### src/rtl/vector_sequencer_pkg.sv
// Shared definitions for the vector sequencer: widths, state encoding, table entry
// layout and the reset-time stimulus table.
package vector_sequencer_pkg;

  localparam int VEC_W = 4;
  localparam int IDX_W = 3;
  localparam int N_ENT = 8;

  typedef enum logic [1:0] {S_IDLE, S_APPLY, S_SAMPLE, S_FINISH} state_t;

  typedef struct packed {
    logic [VEC_W-1:0] vec;
    logic             exp;
  } entry_t;

  // Expected values follow the reference response ~c | ~d | (a & ~b) on {a,b,c,d}
  function automatic entry_t def_entry(input logic [IDX_W-1:0] i);
    case (i)
      3'd0:    def_entry = '{vec: 4'b0000, exp: 1'b1};
      3'd1:    def_entry = '{vec: 4'b0001, exp: 1'b1};
      3'd2:    def_entry = '{vec: 4'b0011, exp: 1'b0};
      3'd3:    def_entry = '{vec: 4'b0110, exp: 1'b1};
      3'd4:    def_entry = '{vec: 4'b1001, exp: 1'b1};
      3'd5:    def_entry = '{vec: 4'b1111, exp: 1'b0};
      3'd6:    def_entry = '{vec: 4'b1101, exp: 1'b1};
      default: def_entry = '{vec: 4'b1000, exp: 1'b1};
    endcase
  endfunction

endpackage

### src/rtl/vector_sequencer_hold_counter.sv
// Loadable down-counter with a zero flag; paces how long each vector stays on the bus.
module hold_counter #(
  parameter int W = 8
) (
  input  logic         clk,
  input  logic         rst,
  input  logic         load,
  input  logic [W-1:0] load_val,
  input  logic         dec,
  output logic         zero
);

  logic [W-1:0] cnt;

  always_ff @(posedge clk) begin
    if (rst)                   cnt <= '0;
    else if (load)             cnt <= load_val;
    else if (dec && cnt != '0) cnt <= cnt - 1'b1;
  end

  assign zero = (cnt == '0);

endmodule

### src/rtl/vector_sequencer.sv
// Steps through an 8-entry stimulus table, holds each vector for HOLD_CYCLES,
// then samples the downstream response and tallies mismatches.
module vector_sequencer
  import vector_sequencer_pkg::*;
#(
  parameter int HOLD_CYCLES = 100,
  parameter int NUM_VEC     = 8
) (
  input  logic             clk,
  input  logic             rst,
  input  logic             start,
  input  logic             wr_en,
  input  logic [IDX_W-1:0] wr_addr,
  input  logic [VEC_W-1:0] wr_vec,
  input  logic             wr_exp,
  input  logic             dut_out,
  output logic [VEC_W-1:0] vec,
  output logic             busy,
  output logic             done,
  output logic [3:0]       err_count,
  output logic [IDX_W-1:0] first_err,
  output logic             pass
);

  localparam logic [IDX_W-1:0] LAST = IDX_W'(NUM_VEC - 1);
  localparam logic [7:0]       HOLD_LD = 8'(HOLD_CYCLES - 1);

  state_t           state, state_nxt;
  entry_t           tbl [N_ENT];
  logic [IDX_W-1:0] idx;
  logic             wr_ok, hold_zero, cnt_load;
  logic [VEC_W-1:0] first_vec;

  assign wr_ok = wr_en && (state == S_IDLE);
  // A write to entry 0 in the start cycle must reach the bus on that same edge
  assign first_vec = (wr_ok && wr_addr == '0) ? wr_vec : tbl[0].vec;
  assign cnt_load  = (state == S_IDLE && start) || (state == S_SAMPLE && idx != LAST);

  hold_counter #(.W(8)) u_hold (
    .clk      (clk),
    .rst      (rst),
    .load     (cnt_load),
    .load_val (HOLD_LD),
    .dec      (state == S_APPLY),
    .zero     (hold_zero)
  );

  always_ff @(posedge clk) begin
    if (rst) state <= S_IDLE;
    else     state <= state_nxt;
  end

  always_comb begin
    state_nxt = state;
    case (state)
      S_IDLE:   if (start) state_nxt = S_APPLY;
      S_APPLY:  if (hold_zero) state_nxt = S_SAMPLE;
      S_SAMPLE: state_nxt = (idx == LAST) ? S_FINISH : S_APPLY;
      default:  state_nxt = S_IDLE;
    endcase
  end

  always_comb begin
    busy = (state != S_IDLE);
    done = (state == S_FINISH);
  end

  always_ff @(posedge clk) begin
    if (rst) begin
      for (int i = 0; i < N_ENT; i++) tbl[i] <= def_entry(IDX_W'(i));
    end else if (wr_ok) begin
      tbl[wr_addr] <= '{vec: wr_vec, exp: wr_exp};
    end
  end

  always_ff @(posedge clk) begin
    if (rst) begin
      vec       <= '0;
      idx       <= '0;
      err_count <= '0;
      first_err <= '0;
      pass      <= 1'b0;
    end else begin
      case (state)
        S_IDLE: if (start) begin
          vec       <= first_vec;
          idx       <= '0;
          err_count <= '0;
          first_err <= '0;
          pass      <= 1'b0;
        end
        S_SAMPLE: begin
          if (dut_out != tbl[idx].exp) begin
            if (err_count != 4'hf) err_count <= err_count + 4'd1;
            if (err_count == '0)   first_err <= idx;
          end
          if (idx != LAST) begin
            idx <= idx + 1'b1;
            vec <= tbl[idx + 1'b1].vec;
          end
        end
        S_FINISH: begin
          pass <= (err_count == '0);
          vec  <= '0;
        end
        default: ;
      endcase
    end
  end

endmodule

### config.mk
export PLATFORM = ihp-sg13g2
export DESIGN_NAME = vector_sequencer
export DESIGN_NICKNAME = d
export VERILOG_FILES = /design/src/rtl/vector_sequencer_pkg.sv /design/src/rtl/vector_sequencer_hold_counter.sv /design/src/rtl/vector_sequencer.sv
export SDC_FILE = /design/constraint.sdc
export NUM_CORES = 1
export LEC_CHECK = 0
export BUFFER_PORTS_ARGS = -buffer_cell sg13g2_buf_2
export CORE_UTILIZATION = 54
export DETAILED_ROUTE_END_ITERATION = 12
export GPL_TIMING_DRIVEN = 0
export PLACE_DENSITY = 0.78
export SLEW_MARGIN = 20
export SYNTH_ARGS = -nofsm -noshare
export SYNTH_HDL_FRONTEND = slang
export SYNTH_HIERARCHICAL = 1
export SYNTH_SLANG_ARGS = --single-unit
### constraint.sdc
create_clock -name clk -period 1.3 [get_ports clk]
set_input_delay 0.26 -clock clk [delete_from_list [all_inputs] [get_ports clk]]
set_output_delay 0.26 -clock clk [all_outputs]
set_load 0.01 [all_outputs]
; After elaboration in Yosys (flattened, before gate mapping)
; Memory sizes are Yosys's and may differ from the RTL's. A register that Yosys moved wholly into a read port is not among the register bits.
; Index checks and enable logic that the tools add are counted.
[word_totals]
ff_bits = 25
latchBits = 0
ramBits = 40
romBits = 0
in_bits = 13
output_inout_bits = 14
wordCells = 81
memories = 1
[memory_table]
columns = memory, depth, word_bits, read_ports, rd_clocked_by_memory_dff, wr, line_no
row1 = tbl, 8, 5, 3, 1, 8, vector_sequencer.sv:29  ; entry_t tbl [N_ENT];
[op_classes]
n_addsub = 3
multipliers = 0
n_div = 0
magnitude_cmp = 0
n_eq_ne = 13
shifts = 0
muxes = 32
bitwise = 0
n_reduce_logical = 24
[ops]
columns = cell, count
row1 = $mux W4, 6
row2 = $mux W3, 7
row3 = $mux W7, 2
row4 = $pmux W3 S2, 2
row5 = $pmux W4 S3, 1
row6 = $logic_not A8 Y1, 1
row7 = $ne A2 B1 Y1 const B, 4
row8 = $pmux W4 S2, 1
row9 = $reduce_and A4 Y1, 2
row10 = $reduce_bool A2 Y1, 4
row11 = $reduce_bool A8 Y1, 1
row12 = $sub A8 B1 Y8 const B, 1
row13 = $mux W1, 7
row14 = $mux W2, 3
row15 = $pmux W2 S3, 1
row16 = $reduce_and A3 Y1, 2
row17 = $logic_and A1 B1 Y1, 5
row18 = $mux W5, 1
row19 = $reduce_or A5 Y1, 1
row20 = $add A4 B1 Y4 const B, 1
row21 = $eq A2 B2 Y1 const B, 2
row22 = $logic_not A4 Y1, 1
row23 = $ne A2 B2 Y1 const B, 2
row24 = $ne A4 B4 Y1 const B, 1
row25 = 12 further kinds, 13

; Depth between registers and ports, before layout
; Gate-level depths: netlist (run 1).
[logic_depth]
ltp_word = 7
mapped_depth = 8
mapped_depth_nobuf = 7

; Cells and area by module
; The synthesis (run 1) kept the hierarchy.
[modules_own_cells]
columns = module, n_inst, cells_each, area_each_um2, seq_area_each_um2
row1 = vector_sequencer, 1, 298, 5579.0, 2939.3
row2 = hold_counter, 1, 63, 912.6, 391.9

; Worst setup path after synthesis (run 1)
; No wires, ideal clock.
[synth_path]
path_kind = register to register
from = register state[0]
to = register u_hold.cnt[6]
setup_time_ns = 0.117
arrival_time_ns = 1.080
required_time_ns = 1.183
setup_slack_ns = 0.104
stages_incl_launch_ff = 8
n_path_buf = 2
synth_period_minus_slack_ns = 1.196
cell_sequence = dfrbpq_1 > buf_8 > nor2_2 > nand2_1 > o21ai_1 > buf_1 > and3_1 > a21o_1
[synth_via]
elab_chain_len = 4
word_cells_on_any_way = 9
classes_between = 2 x eq/ne / 1 x mux / 6 x reduce/logical
[synth_rtl]
columns = element, line_no
row1 = from (decl), vector_sequencer.sv:28  ; state_t state, state_nxt;
row2 = from (signal assigned), vector_sequencer.sv:50  ; else state <= state_nxt;
row3 = $eq A2 B2 Y1 or $logic_not A2 Y1 (tied branches), vector_sequencer.sv:37  ; assign cnt_load = (state == S_IDLE && start) || (state == S_SAMPLE && idx != LAST);
row4 = $logic_and A1 B1 Y1, vector_sequencer.sv:37
row5 = $logic_or A1 B1 Y1 *, vector_sequencer.sv:37
row6 = net cnt_load, vector_sequencer.sv:31  ; logic wr_ok, hold_zero, cnt_load;
row7 = $mux W7 or $reduce_bool A2 Y1 (tied branches), --
row8 = to (signal assigned), vector_sequencer_hold_counter.sv:17  ; else if (load) cnt <= load_val;
row9 = to (signal assigned), vector_sequencer_hold_counter.sv:18  ; else if (dec && cnt != '0) cnt <= cnt - 1'b1;
row10 = to (decl), vector_sequencer_hold_counter.sv:13  ; logic [W-1:0] cnt;
; Mark *: on every way through the listed nets, which the timed path passes. The rest lies on a longest branch.
; A chain may end at the register's enable or synchronous reset.

==> results of run 1 <==
routing by layer:
layer,track usage [%],wire length [um],vias to the layer above
Metal5,0,10,-
Metal3,12.8,5200,71
Metal4,0.349,408,4
Metal2,22.1,6990,1365
Metal1,-,-,1576
final cells by class:
type	instances	area share (%)
sequential	68	40.4
tie	76	6.67
clock buffer	17	4.74
buffer	14	1.58
clock inverter	12	0.790
inverter	21	1.43
timing repair buffer	66	8.65
multi-input combinational	251	35.7
logic make-up after synthesis:
group / synth area share (%)
other: 0.335
AND/OR/NAND/NOR: 19.0
XOR/XNOR: 0.894
buffers and inverters: 4.05
AO/OA/AOI/OAI: 11.0
multiplexers: 13.4
flip-flops: 51.3
placed cells by master (no fill, tap or decap):
| cell type | Yosys | final |
|---|---|---|
| sg13g2_inv_2 | 0 | 2 |
| sg13g2_nand3_1 | 13 | 13 |
| sg13g2_and4_1 | 1 | 1 |
| sg13g2_tiehi | 2 | 72 |
| sg13g2_nor2_1 | 17 | 16 |
| sg13g2_and2_1 | 8 | 8 |
| sg13g2_xnor2_1 | 1 | 1 |
| sg13g2_buf_8 | 1 | 24 |
| sg13g2_nand2_1 | 32 | 29 |
| sg13g2_dfrbpq_2 | 0 | 5 |
| sg13g2_a221oi_1 | 5 | 5 |
| sg13g2_buf_2 | 1 | 38 |
| sg13g2_and3_1 | 3 | 2 |
| sg13g2_tielo | 1 | 4 |
| sg13g2_nor3_2 | 3 | 9 |
| sg13g2_dfrbpq_1 | 68 | 63 |
| sg13g2_nor4_1 | 2 | 2 |
| sg13g2_a21oi_2 | 0 | 3 |
| sg13g2_and3_2 | 0 | 1 |
| sg13g2_mux4_1 | 9 | 9 |
| sg13g2_inv_1 | 21 | 31 |
| sg13g2_nor2b_2 | 1 | 2 |
| sg13g2_nor3_1 | 13 | 7 |
| sg13g2_a22oi_1 | 8 | 8 |
| sg13g2_buf_4 | 0 | 10 |
| sg13g2_mux2_1 | 29 | 29 |
| sg13g2_nand2_2 | 0 | 3 |
| sg13g2_nor2_2 | 4 | 5 |
| sg13g2_nand2b_1 | 5 | 5 |
| sg13g2_nand3b_1 | 3 | 3 |
| sg13g2_or2_1 | 13 | 13 |
| sg13g2_a21oi_1 | 26 | 23 |
| sg13g2_o21ai_1 | 28 | 28 |
| sg13g2_nor2b_1 | 9 | 8 |
| sg13g2_xor2_1 | 3 | 3 |
| sg13g2_nand4_1 | 10 | 10 |
| sg13g2_buf_1 | 16 | 25 |
| sg13g2_a21o_1 | 5 | 5 |
where the power goes:
part / internal, W / switching (W) / total, W
sequential: 0.00285 / 0.0000414 / 0.00289
combinational: 0.000198 / 0.000255 / 0.000452
clock: 0.000955 / 0.000607 / 0.00156
repair_timing:
| action | 4_1_cts | 5_1_grt |
|---|---|---|
| endpoints found under the setup margin | 60 | 62 |
| hold buffers | 0 | 0 |
| pin swaps | 13 | 12 |
| gates resized for setup | 33 | 31 |
| setup buffers | 16 | 6 |
state kept, by name (all words and copies together), names as in the netlist, named ones only:
name,count
err_count,4
pass,1
idx,3
vec,4
u_hold/cnt,8
first_err,3
tbl,40
state,2
path summary, 6_finish.rpt:
check | slack (ns) | endpoint | from | cells after the start
min | 0.06 | u_hold/cnt[0] | rst | 2
max | 0.04 | tbl[4][1] | state[0] | 9
max reg2reg | 0.04 | tbl[4][1] | state[0] | 9
min reg2reg | 0.30 | first_err[0] | first_err[0] | 2
metrics by stage:
step                      cell area (um^2)  utilization (%)  hold slack [ns]
after detailed placement              7400             64.1            0.292
after floorplan                       7020                -            0.277
final                                 8270             71.7           0.0621
after global routing                  8270             71.7           0.0477
after CTS                             8110             70.3           0.0516
after global placement                7260             62.9            0.287
==> load_flow_metrics.sql, run 1 <==
INSERT INTO impl_metrics (metric_group, metric, value, unit) VALUES
('logic_synthesis', 'yosysUniqueCellTypes', '32', ''),
('cts', 'tritoncts_num_sinks', '68', ''),
('power', 'finalPower', '0.00490', 'W'),
('worst_setup_path', 'cp_slowest_stage_delay', '0.19', 'ns'),
('timing', 'finalHoldViolations', '0', ''),
('placed_design', 'gp_routability_congestion', '0.466', ''),
('routing', 'drt-wirelength-per-cell', '24.0', 'um'),
('routing', 'dr.pass1.iters', '4', ''),
('logic_synthesis', 'synth_most_common_cell', 'sg13g2_dfrbpq_1', ''),
('worst_setup_path', 'sum_of_buffers_and_inverters_on_the_critical_path', '4', ''),
('cts', 'ctsLongestPathBuffers', '2', ''),
('floorplan', 'core_area', '11500', 'um^2'),
('grt', 'grt_first_pass_wirelength', '20.0', 'mm'),
('placed_design', 'dp_hpwl', '9.05', 'mm'),
('grt', 'number_of_global_route_vias_before_repair', '3110', ''),
('routing', 'routed_wirelength', '12.6', 'mm'),
('logic_synthesis', 'synth_ff_type', 'sg13g2_dfrbpq_1', ''),
('finish', 'final_layout_size_suffix_gt1_share', '19.4', '%'),
('run_status', 'failed_checks', 'max-fanout violations', ''),
('worst_setup_path', 'crit_fanout', '5', ''),
('routing', 'route.antenna.remaining_nets', '0', ''),
('routing', 'drt-initial-drc-count', '334', ''),
('finish', 'layout.nets', '528', ''),
('worst_setup_path', 'end_kind', 'flip-flop', ''),
('timing', 'worst_margin_pin_slew', '0.298', 'ns'),
('routing', 'num_vias', '3016', ''),
('logic_synthesis', 'synth_area_leader', 'sg13g2_dfrbpq_1', ''),
('placed_design', 'numPlacedInstances', '479', ''),
('timing', 'pins_over_their_fanout_limit', '1', ''),
('routing', 'drc', '0', ''),
('grt', 'antenna_found_initial', '0', ''),
('cts', 'tritoncts_clock_tree', 'built', ''),
('worst_setup_path', 'critical_path.top_delay_family', 'simple AND/OR/NAND/NOR gates', ''),
('worst_setup_path', 'crit_path_frequent_cell', 'sg13g2_buf_8', ''),
('finish', 'syn_to_final_growth', '27.3', '%'),
('power', 'power.density_cell_area', '593', 'nW/um^2'),
('grt', 'grt_remaining_overflow', '0', ''),
('cts', 'tritoncts_buffers', '17', ''),
('grt', 'groute.usage.overall', '8.50', '%'),
('cts', 'clkLatencyLatePin', '0.34', 'ns'),
('floorplan', 'placementRows', '28', ''),
('timing', 'setup_tns', '0', 'ns'),
('run_status', 'run_status', 'complete, but fails checks', ''),
('cts', 'htree_levels', '4', ''),
('floorplan', 'starting_utilization_of_the_core_area', '56.3', '%'),
('cts', 'ctsRootBufferMaster', 'sg13g2_buf_4', ''),
('routing', 'vias_per_cell', '5.74', ''),
('logic_synthesis', 'synthesis.yosys.warnings', '4', ''),
('timing', 'max_clock_freq', '0.791', 'GHz'),
('logic_synthesis', 'syn-instance-count', '361', ''),
('finish', 'fillCellCount', '534', ''),
('logic_synthesis', 'ys_seq_elements', '68', ''),
('power', 'leakagePower', '255', 'nW'),
('placed_design', 'dpl_worst_slack', '-0.470', 'ns'),
('timing', 'final.period_utilization', '97.3', '%'),
('min_path', 'worst_hold_path_type', 'input pin to flip-flop', ''),
('power', 'vdd_ir_drop_max', '6.92', 'mV'),
('logic_synthesis', 'seq_area_frac_synth', '51.3', '%'),
('timing', 'clock_skew', '0.00544', 'ns'),
('floorplan', 'taps', '0', ''),
('worst_setup_path', 'cp_data_arrival_time', '1.48', 'ns'),
('placed_design', 'port_buffers', '26', ''),
('finish', 'ff_latch_area', '3340', 'um^2'),
('worst_setup_path', 'cell_chain_of_the_critical_path', 'buf_8 -> nor2_2 -> buf_8 -> buf_8 -> nand3_1 -> nor2_2 -> nand3_1 -> buf_8 -> mux2_1', ''),
('logic_synthesis', 'synth_common_cells', 'sg13g2_dfrbpq_1, sg13g2_nand2_1, sg13g2_mux2_1', ''),
('floorplan', 'die_h', '145', 'um'),
('logic_synthesis', 'post_synth_main_area_contributors', 'sg13g2_dfrbpq_1, sg13g2_mux2_1, sg13g2_mux4_1, sg13g2_o21ai_1, sg13g2_a21oi_1', ''),
('floorplan', 'fp.dieArea', '20900', 'um^2'),
('timing', 'finalMaxSlewViolations', '0', ''),
('timing', 'final_setup_margin', '0.0354', 'ns'),
('floorplan', 'num_io_pins', '27', '');
Note: power is estimated with default switching activity, not from simulation.
==> run 2: changes to the inputs <==
- CORE_MARGIN: not set -> 30
- MAX_ROUTING_LAYER: not set -> Metal4
- PLACE_DENSITY: 0.78 -> 0.75
- clock period: 1.3 -> 1.5 ns (I/O delays scaled with it)
==> load_flow_metrics.sql, run 2 (synthesis results as in run 1) <==
INSERT INTO impl_metrics (metric_group, metric, value, unit) VALUES
('worst_setup_path', 'cp_slowest_stage_delay', '0.25', 'ns'),
('placed_design', 'numPlacedInstances', '479', ''),
('timing', 'pins_over_their_fanout_limit', '1', ''),
('worst_setup_path', 'critical_path.top_delay_family', 'buffers and inverters', ''),
('routing', 'num_vias', '2985', ''),
('worst_setup_path', 'cp_data_arrival_time', '1.64', 'ns'),
('power', 'p_seq_share', '59.5', '%'),
('timing', 'relative_slew_margins', '85.9', '%'),
('worst_setup_path', 'cpMaxStageDelayCell', 'sg13g2_buf_1', ''),
('routing', 'drt-wirelength-per-cell', '24.7', 'um'),
('finish', 'final_core_util', '68.7', '%'),
('floorplan', 'core_area', '11500', 'um^2'),
('floorplan', 'dieWidth', '170', 'um'),
('cts', 'ctsLongestPathBuffers', '2', ''),
('timing', 'finalMaxSlewViolations', '0', ''),
('routing', 'routed_wirelength', '12.6', 'mm'),
('worst_setup_path', 'end_kind', 'flip-flop', ''),
('finish', 'antennaDiodeCount', '0', ''),
('routing', 'drc', '0', ''),
('routing', 'vias_per_cell', '5.83', ''),
('timing', 'final_setup_margin', '0.0592', 'ns'),
('cts', 'tritoncts_num_sinks', '68', ''),
('floorplan', 'num_io_pins', '27', ''),
('cts', 'hold_buffers', '0', ''),
('finish', 'most_frequent_standard_cell_in_the_layout_excluding_fill_and_tap_cells', 'sg13g2_tiehi', ''),
('floorplan', 'starting_utilization_of_the_core_area', '56.3', '%'),
('finish', 'post_layout_nonfiller_instances', '512', ''),
('power', 'leakagePower', '272', 'nW'),
('grt', 'grt_first_pass_wirelength', '19.9', 'mm'),
('power', 'net_switching', '0.000768', 'W'),
('timing', 'post-route-min-period', '1.44', 'ns'),
('placed_design', 'port_buffers', '26', ''),
('floorplan', 'placementRows', '28', ''),
('finish', 'layout.cells.most_common_list', 'sg13g2_tiehi, sg13g2_dfrbpq_1, sg13g2_buf_2', ''),
('placed_design', 'gp_routability_congestion', '0.638', ''),
('cts', 'tritoncts_clock_tree', 'built', ''),
('power', 'power.density_cell_area', '531', 'nW/um^2'),
('worst_setup_path', 'sum_of_buffers_and_inverters_on_the_critical_path', '3', ''),
('cts', 'tritoncts_buffers', '17', ''),
('run_status', 'failed_checks', 'max-fanout violations', ''),
('worst_setup_path', 'start_kind', 'flip-flop', ''),
('grt', 'grt_remaining_overflow', '0', ''),
('worst_setup_path', 'start_to_end_type_of_the_worst_setup_path', 'flip-flop to flip-flop', ''),
('run_status', 'run_status', 'complete, but fails checks', ''),
('timing', 'clock_skew', '0.00352', 'ns'),
('power', 'internal-power', '0.00344', 'W'),
('floorplan', 'die_h', '170', 'um'),
('worst_setup_path', 'crit_path_frequent_cell', 'sg13g2_buf_1', ''),
('finish', 'syn_to_final_growth', '22.1', '%'),
('timing', 'worst_margin_pin_slew', '0.354', 'ns'),
('finish', 'largest_registers', 'tbl x40, u_hold/cnt x8', ''),
('grt', 'number_of_global_route_vias_before_repair', '3066', ''),
('flow_run', 'max_cap_viol_count', '0', ''),
('finish', 'final_layout_size_suffix_gt1_share', '13.3', '%'),
('routing', 'drt-initial-drc-count', '132', ''),
('power', 'comb_power_share', '8.5', '%'),
('floorplan', 'fp.dieArea', '28800', 'um^2'),
('placed_design', 'dp_hpwl', '9.68', 'mm'),
('finish', 'largest_register', 'tbl', ''),
('timing', 'setup_viol_count_final', '0', ''),
('cts', 'htree_levels', '4', ''),
('power', 'swShare', '18.3', '%'),
('grt', 'groute.usage.overall', '8.49', '%'),
('min_path', 'worst_hold_path_type', 'input pin to flip-flop', ''),
('worst_setup_path', 'worst_path_required_time', '1.70', 'ns'),
('finish', 'largest_reg_flops', '40', ''),
('floorplan', 'taps', '0', ''),
('cts', 'clkLatencyLatePin', '0.33', 'ns'),
('timing', 'final.period_utilization', '96.1', '%'),
('grt', 'antenna_found_initial', '0', ''),
('timing', 'finalHoldViolations', '0', ''),
('placed_design', 'dpl_worst_slack', '-0.322', 'ns'),
('timing', 'rsz0062_at_grt', 'no', ''),
('routing', 'dr.pass1.iters', '4', ''),
('cts', 'cts.reportedPaths.clkPinSlew', '0.03', 'ns'),
('timing', 'max_clock_freq', '0.694', 'GHz'),
('cts', 'ctsRootBufferMaster', 'sg13g2_buf_4', ''),
('finish', 'layout.nets', '515', ''),
('grt', 'grt_start_max_net_pins', '17', ''),
('power', 'vdd_ir_drop_max', '3.36', 'mV'),
('routing', 'route.antenna.remaining_nets', '0', ''),
('worst_setup_path', 'crit_fanout', '8', ''),
('power', 'pwr-share-clk', '32.0', '%'),
('worst_setup_path', 'cell_chain_of_the_critical_path', 'buf_1 -> buf_1 -> buf_1 -> mux4_1 -> mux2_1 -> a22oi_1 -> a21oi_1', '');
run 2: cell types whose count changed in the layout (fill, tap and decap cells not counted), sizes merged:
cell  delta
buf     -13
run 2: through the flow:
stage          power (W)  area, um^2  hold WS (ns)  setup TNS, ns
2_1_floorplan    0.00274        7020         0.277              0
3_3_place_gp     0.00284        7260         0.286          -2.05
3_5_place_dp     0.00286        7400         0.288          -9.77
4_1_cts          0.00422        7900         0.101              0
5_1_grt          0.00434        7930        0.0871              0
6_report         0.00420        7930         0.114              0
run 2: worst register-to-register path, delay by kind of cell (launching register included):
family | cells | stage delay [ns]
AO/OA/AOI/OAI | 2 | 0.22
buffers and inverters | 3 | 0.60
flip-flops | 1 | 0.17
multiplexers | 2 | 0.31
run 2: what timing repair did:
item	CTS	global route
gates resized for setup	4	11
setup buffers	4	0
pin swaps	2	1
setup endpoints to repair	28	46
run 2: per-layer routing:
metal   routed length [um]  GRT usage [%]  vias up
Metal1                   -              -     1549
Metal3                5450           9.49       82
Metal4                 437          0.125        0
Metal5                   0              -        -
Metal2                6730           15.6     1354
run 2: path summary, 6_finish.rpt:
kind,start,end,slack (ns),cells past startpoint
worst min-delay path,rst,u_hold/cnt[3],0.11,2
worst max-delay path,idx[0],vec[1],0.06,7
worst min register to register,first_err[0],first_err[0],0.29,2
worst max register to register,idx[0],vec[1],0.06,7
run 2: final cells by class:
class | count | area, um^2
multi-input cells | 251 | 2880
fillers | 530 | 3610
tie cells | 76 | 552
repair buffers | 49 | 432
clock inverters | 12 | 65.3
flip-flops and latches | 68 | 3330
plain buffers | 18 | 154
clock buffers | 17 | 392
inverters | 21 | 114
run 2: power by group through the flow:
| stage | combinational (W) | clock [W] | sequential (W) |
|---|---|---|---|
| 5_1_grt | 0.000397 | 0.00144 | 0.00250 |
| 3_3_place_gp | 0.000319 | 0 | 0.00252 |
| 6_report | 0.000359 | 0.00134 | 0.00250 |
| 2_1_floorplan | 0.000228 | 0 | 0.00252 |
| 4_1_cts | 0.000347 | 0.00137 | 0.00250 |
| 3_5_place_dp | 0.000337 | 0 | 0.00252 |
==> run 3: changes to the inputs <==
- CTS_BUF_LIST: not set -> sg13g2_buf_8
- HOLD_SLACK_MARGIN: not set -> 0.06
==> load_flow_metrics.sql, run 3 (synthesis results as in run 1) <==
INSERT INTO impl_metrics (metric_group, metric, value, unit) VALUES
('placed_design', 'port_buffers', '26', ''),
('finish', 'largest_register', 'tbl', ''),
('worst_setup_path', 'worst_path_required_time', '1.61', 'ns'),
('worst_setup_path', 'worst_r2r_startpoint', 'state[0]', ''),
('routing', 'dr.pass1.iters', '4', ''),
('cts', 'ctsRootBufferMaster', 'sg13g2_buf_8', ''),
('finish', 'largest_registers', 'tbl x40, u_hold/cnt x8', ''),
('cts', 'tritoncts_buffers', '17', ''),
('grt', 'grt_start_max_net_pins', '17', ''),
('power', 'vdd_ir_drop_max', '3.33', 'mV'),
('finish', 'antennaDiodeCount', '0', ''),
('power', 'internal-power', '0.00346', 'W'),
('timing', 'final.period_utilization', '96.4', '%'),
('grt', 'grt_remaining_overflow', '0', ''),
('timing', 'finalHoldViolations', '0', ''),
('worst_setup_path', 'start_kind', 'flip-flop', ''),
('routing', 'route.antenna.remaining_nets', '0', ''),
('routing', 'drc', '0', ''),
('power', 'pwr-share-clk', '32.2', '%'),
('power', 'p_seq_share', '59.2', '%'),
('run_status', 'run_status', 'complete, but fails checks', ''),
('timing', 'max_clock_freq', '0.692', 'GHz'),
('min_path', 'whs_path_depth', '2', ''),
('worst_setup_path', 'end_kind', 'flip-flop', ''),
('power', 'net_switching', '0.000768', 'W'),
('timing', 'post-route-min-period', '1.45', 'ns'),
('floorplan', 'dieWidth', '170', 'um'),
('timing', 'post_route_worst_hold_slack', '0.222', 'ns'),
('routing', 'vias_per_cell', '5.86', ''),
('floorplan', 'starting_utilization_of_the_core_area', '56.3', '%'),
('worst_setup_path', 'critical_path.top_delay_family', 'simple AND/OR/NAND/NOR gates', ''),
('floorplan', 'num_io_pins', '27', ''),
('cts', 'clkLatencyLatePin', '0.23', 'ns'),
('placed_design', 'dp_hpwl', '9.68', 'mm'),
('worst_setup_path', 'cell_chain_of_the_critical_path', 'buf_8 -> buf_1 -> nor2b_1 -> nor2b_2 -> nand4_1 -> mux2_1 -> a21o_1', ''),
('cts', 'tritoncts_clock_tree', 'built', ''),
('floorplan', 'die_h', '170', 'um'),
('power', 'leakagePower', '268', 'nW'),
('finish', 'most_frequent_standard_cell_in_the_layout_excluding_fill_and_tap_cells', 'sg13g2_tiehi', ''),
('grt', 'groute.usage.overall', '8.45', '%'),
('flow_run', 'max_cap_viol_count', '0', ''),
('grt', 'number_of_global_route_vias_before_repair', '3070', ''),
('finish', 'largest_reg_flops', '40', ''),
('finish', 'layout.cells.most_common_list', 'sg13g2_tiehi, sg13g2_dfrbpq_1, sg13g2_buf_2', ''),
('power', 'finalPower', '0.00423', 'W'),
('routing', 'drt-wirelength-per-cell', '24.7', 'um'),
('worst_setup_path', 'depth_of_the_most_critical_reg_to_reg_path', '7', ''),
('routing', 'drt-initial-drc-count', '151', ''),
('worst_setup_path', 'start_to_end_type_of_the_worst_setup_path', 'flip-flop to flip-flop', ''),
('placed_design', 'gp_routability_congestion', '0.638', ''),
('min_path', 'worst_hold_path.endpoint', 'u_hold/cnt[3]', ''),
('cts', 'htree_levels', '4', ''),
('cts', 'hold_buffers', '0', ''),
('grt', 'grt_first_pass_wirelength', '19.9', 'mm'),
('timing', 'worst_margin_pin_slew', '0.369', 'ns'),
('cts', 'ctsLongestPathBuffers', '2', ''),
('worst_setup_path', 'sum_of_buffers_and_inverters_on_the_critical_path', '2', ''),
('power', 'power.density_cell_area', '527', 'nW/um^2'),
('min_path', 'worst_hold_path_type', 'input pin to flip-flop', ''),
('power', 'swShare', '18.2', '%'),
('grt', 'antenna_found_initial', '0', ''),
('finish', 'layout.nets', '521', ''),
('worst_setup_path', 'cpMaxStageDelayCell', 'sg13g2_nor2b_1', ''),
('min_path', 'hold_start', 'rst', ''),
('routing', 'routed_wirelength', '12.8', 'mm'),
('timing', 'finalMaxSlewViolations', '0', ''),
('power', 'comb_power_share', '8.6', '%'),
('worst_setup_path', 'cp_slowest_stage_delay', '0.23', 'ns'),
('timing', 'clock_skew', '0.00705', 'ns'),
('worst_setup_path', 'path_depth', '7', ''),
('floorplan', 'placementRows', '28', ''),
('floorplan', 'core_area', '11500', 'um^2'),
('floorplan', 'fp.dieArea', '28800', 'um^2'),
('routing', 'num_vias', '3035', ''),
('worst_setup_path', 'cp_data_arrival_time', '1.56', 'ns'),
('timing', 'pins_over_their_fanout_limit', '1', ''),
('timing', 'relative_slew_margins', '85.3', '%'),
('worst_setup_path', 'rrSetupSlack', '0.05', 'ns'),
('floorplan', 'taps', '0', ''),
('worst_setup_path', 'crit_fanout', '8', ''),
('worst_setup_path', 'rr_endpoint', 'u_hold/cnt[6]', ''),
('cts', 'cts.reportedPaths.clkPinSlew', '0.03', 'ns'),
('run_status', 'failed_checks', 'max-fanout violations', ''),
('finish', 'syn_to_final_growth', '23.7', '%'),
('cts', 'tritoncts_num_sinks', '68', ''),
('finish', 'final_layout_size_suffix_gt1_share', '14.1', '%'),
('timing', 'setup_viol_count_final', '0', '');
run 3: cell types whose count changed in the layout (fill, tap and decap cells not counted), sizes merged:
cell / previous run / this run
buf: 84 / 90
run 3: layer usage:
layer   part of all wire (%)  vias to the layer above  wire length (um)  global-route usage [%]
Metal3                    43                       72              5510                    9.35
Metal5                     0                        -                 0                       -
Metal4                   3.5                        0               443                   0.125
Metal2                    53                     1403              6850                    15.6
Metal1                     -                     1560                 -                       -
run 3: metrics by stage:
stage	worst slack (ns)	instance area [um^2]	std cells	setup TNS [ns]	util, %
after floorplan	0.304	7020	434	0	-
after global placement	-0.138	7260	460	-2.05	62.9
after detailed placement	-0.322	7400	479	-9.77	64.1
after CTS	0.00204	7910	512	0	68.6
after global routing	-0.00379	8030	518	-0.00692	69.6
final	0.0541	8030	518	0	69.6
run 3: layout make-up:
class	count	area, um^2
buffer	17	158
clock buffer	17	401
clock inverter	12	65.3
fill	523	3500
inverter	21	114
multi-input combinational	251	2880
sequential	68	3330
tie	76	552
timing repair buffer	56	523
run 3: worst max path at each step:
stage                   from             to
finish              state[0]  u_hold/cnt[6]
global route        state[0]      tbl[5][4]
CTS                 state[0]  u_hold/cnt[6]
detailed placement       rst      flip-flop
global placement         rst      tbl[3][2]
floorplan           state[0]  u_hold/cnt[6]
run 3: what timing repair did:
item                                    CTS  global route
resized for setup                         5            17
pin swaps                                 2             2
setup buffers                             4             7
endpoints found under the setup margin   36            39
endpoints found under the hold margin     0             0
run 3: power by group through the flow:
stage	registers [W]	logic [W]	clock network (W)
floorplan	0.00252	0.000228	0
finish	0.00250	0.000366	0.00136
global route	0.00251	0.000404	0.00145
CTS	0.00250	0.000347	0.00139
detailed placement	0.00252	0.000337	0
global placement	0.00252	0.000319	0
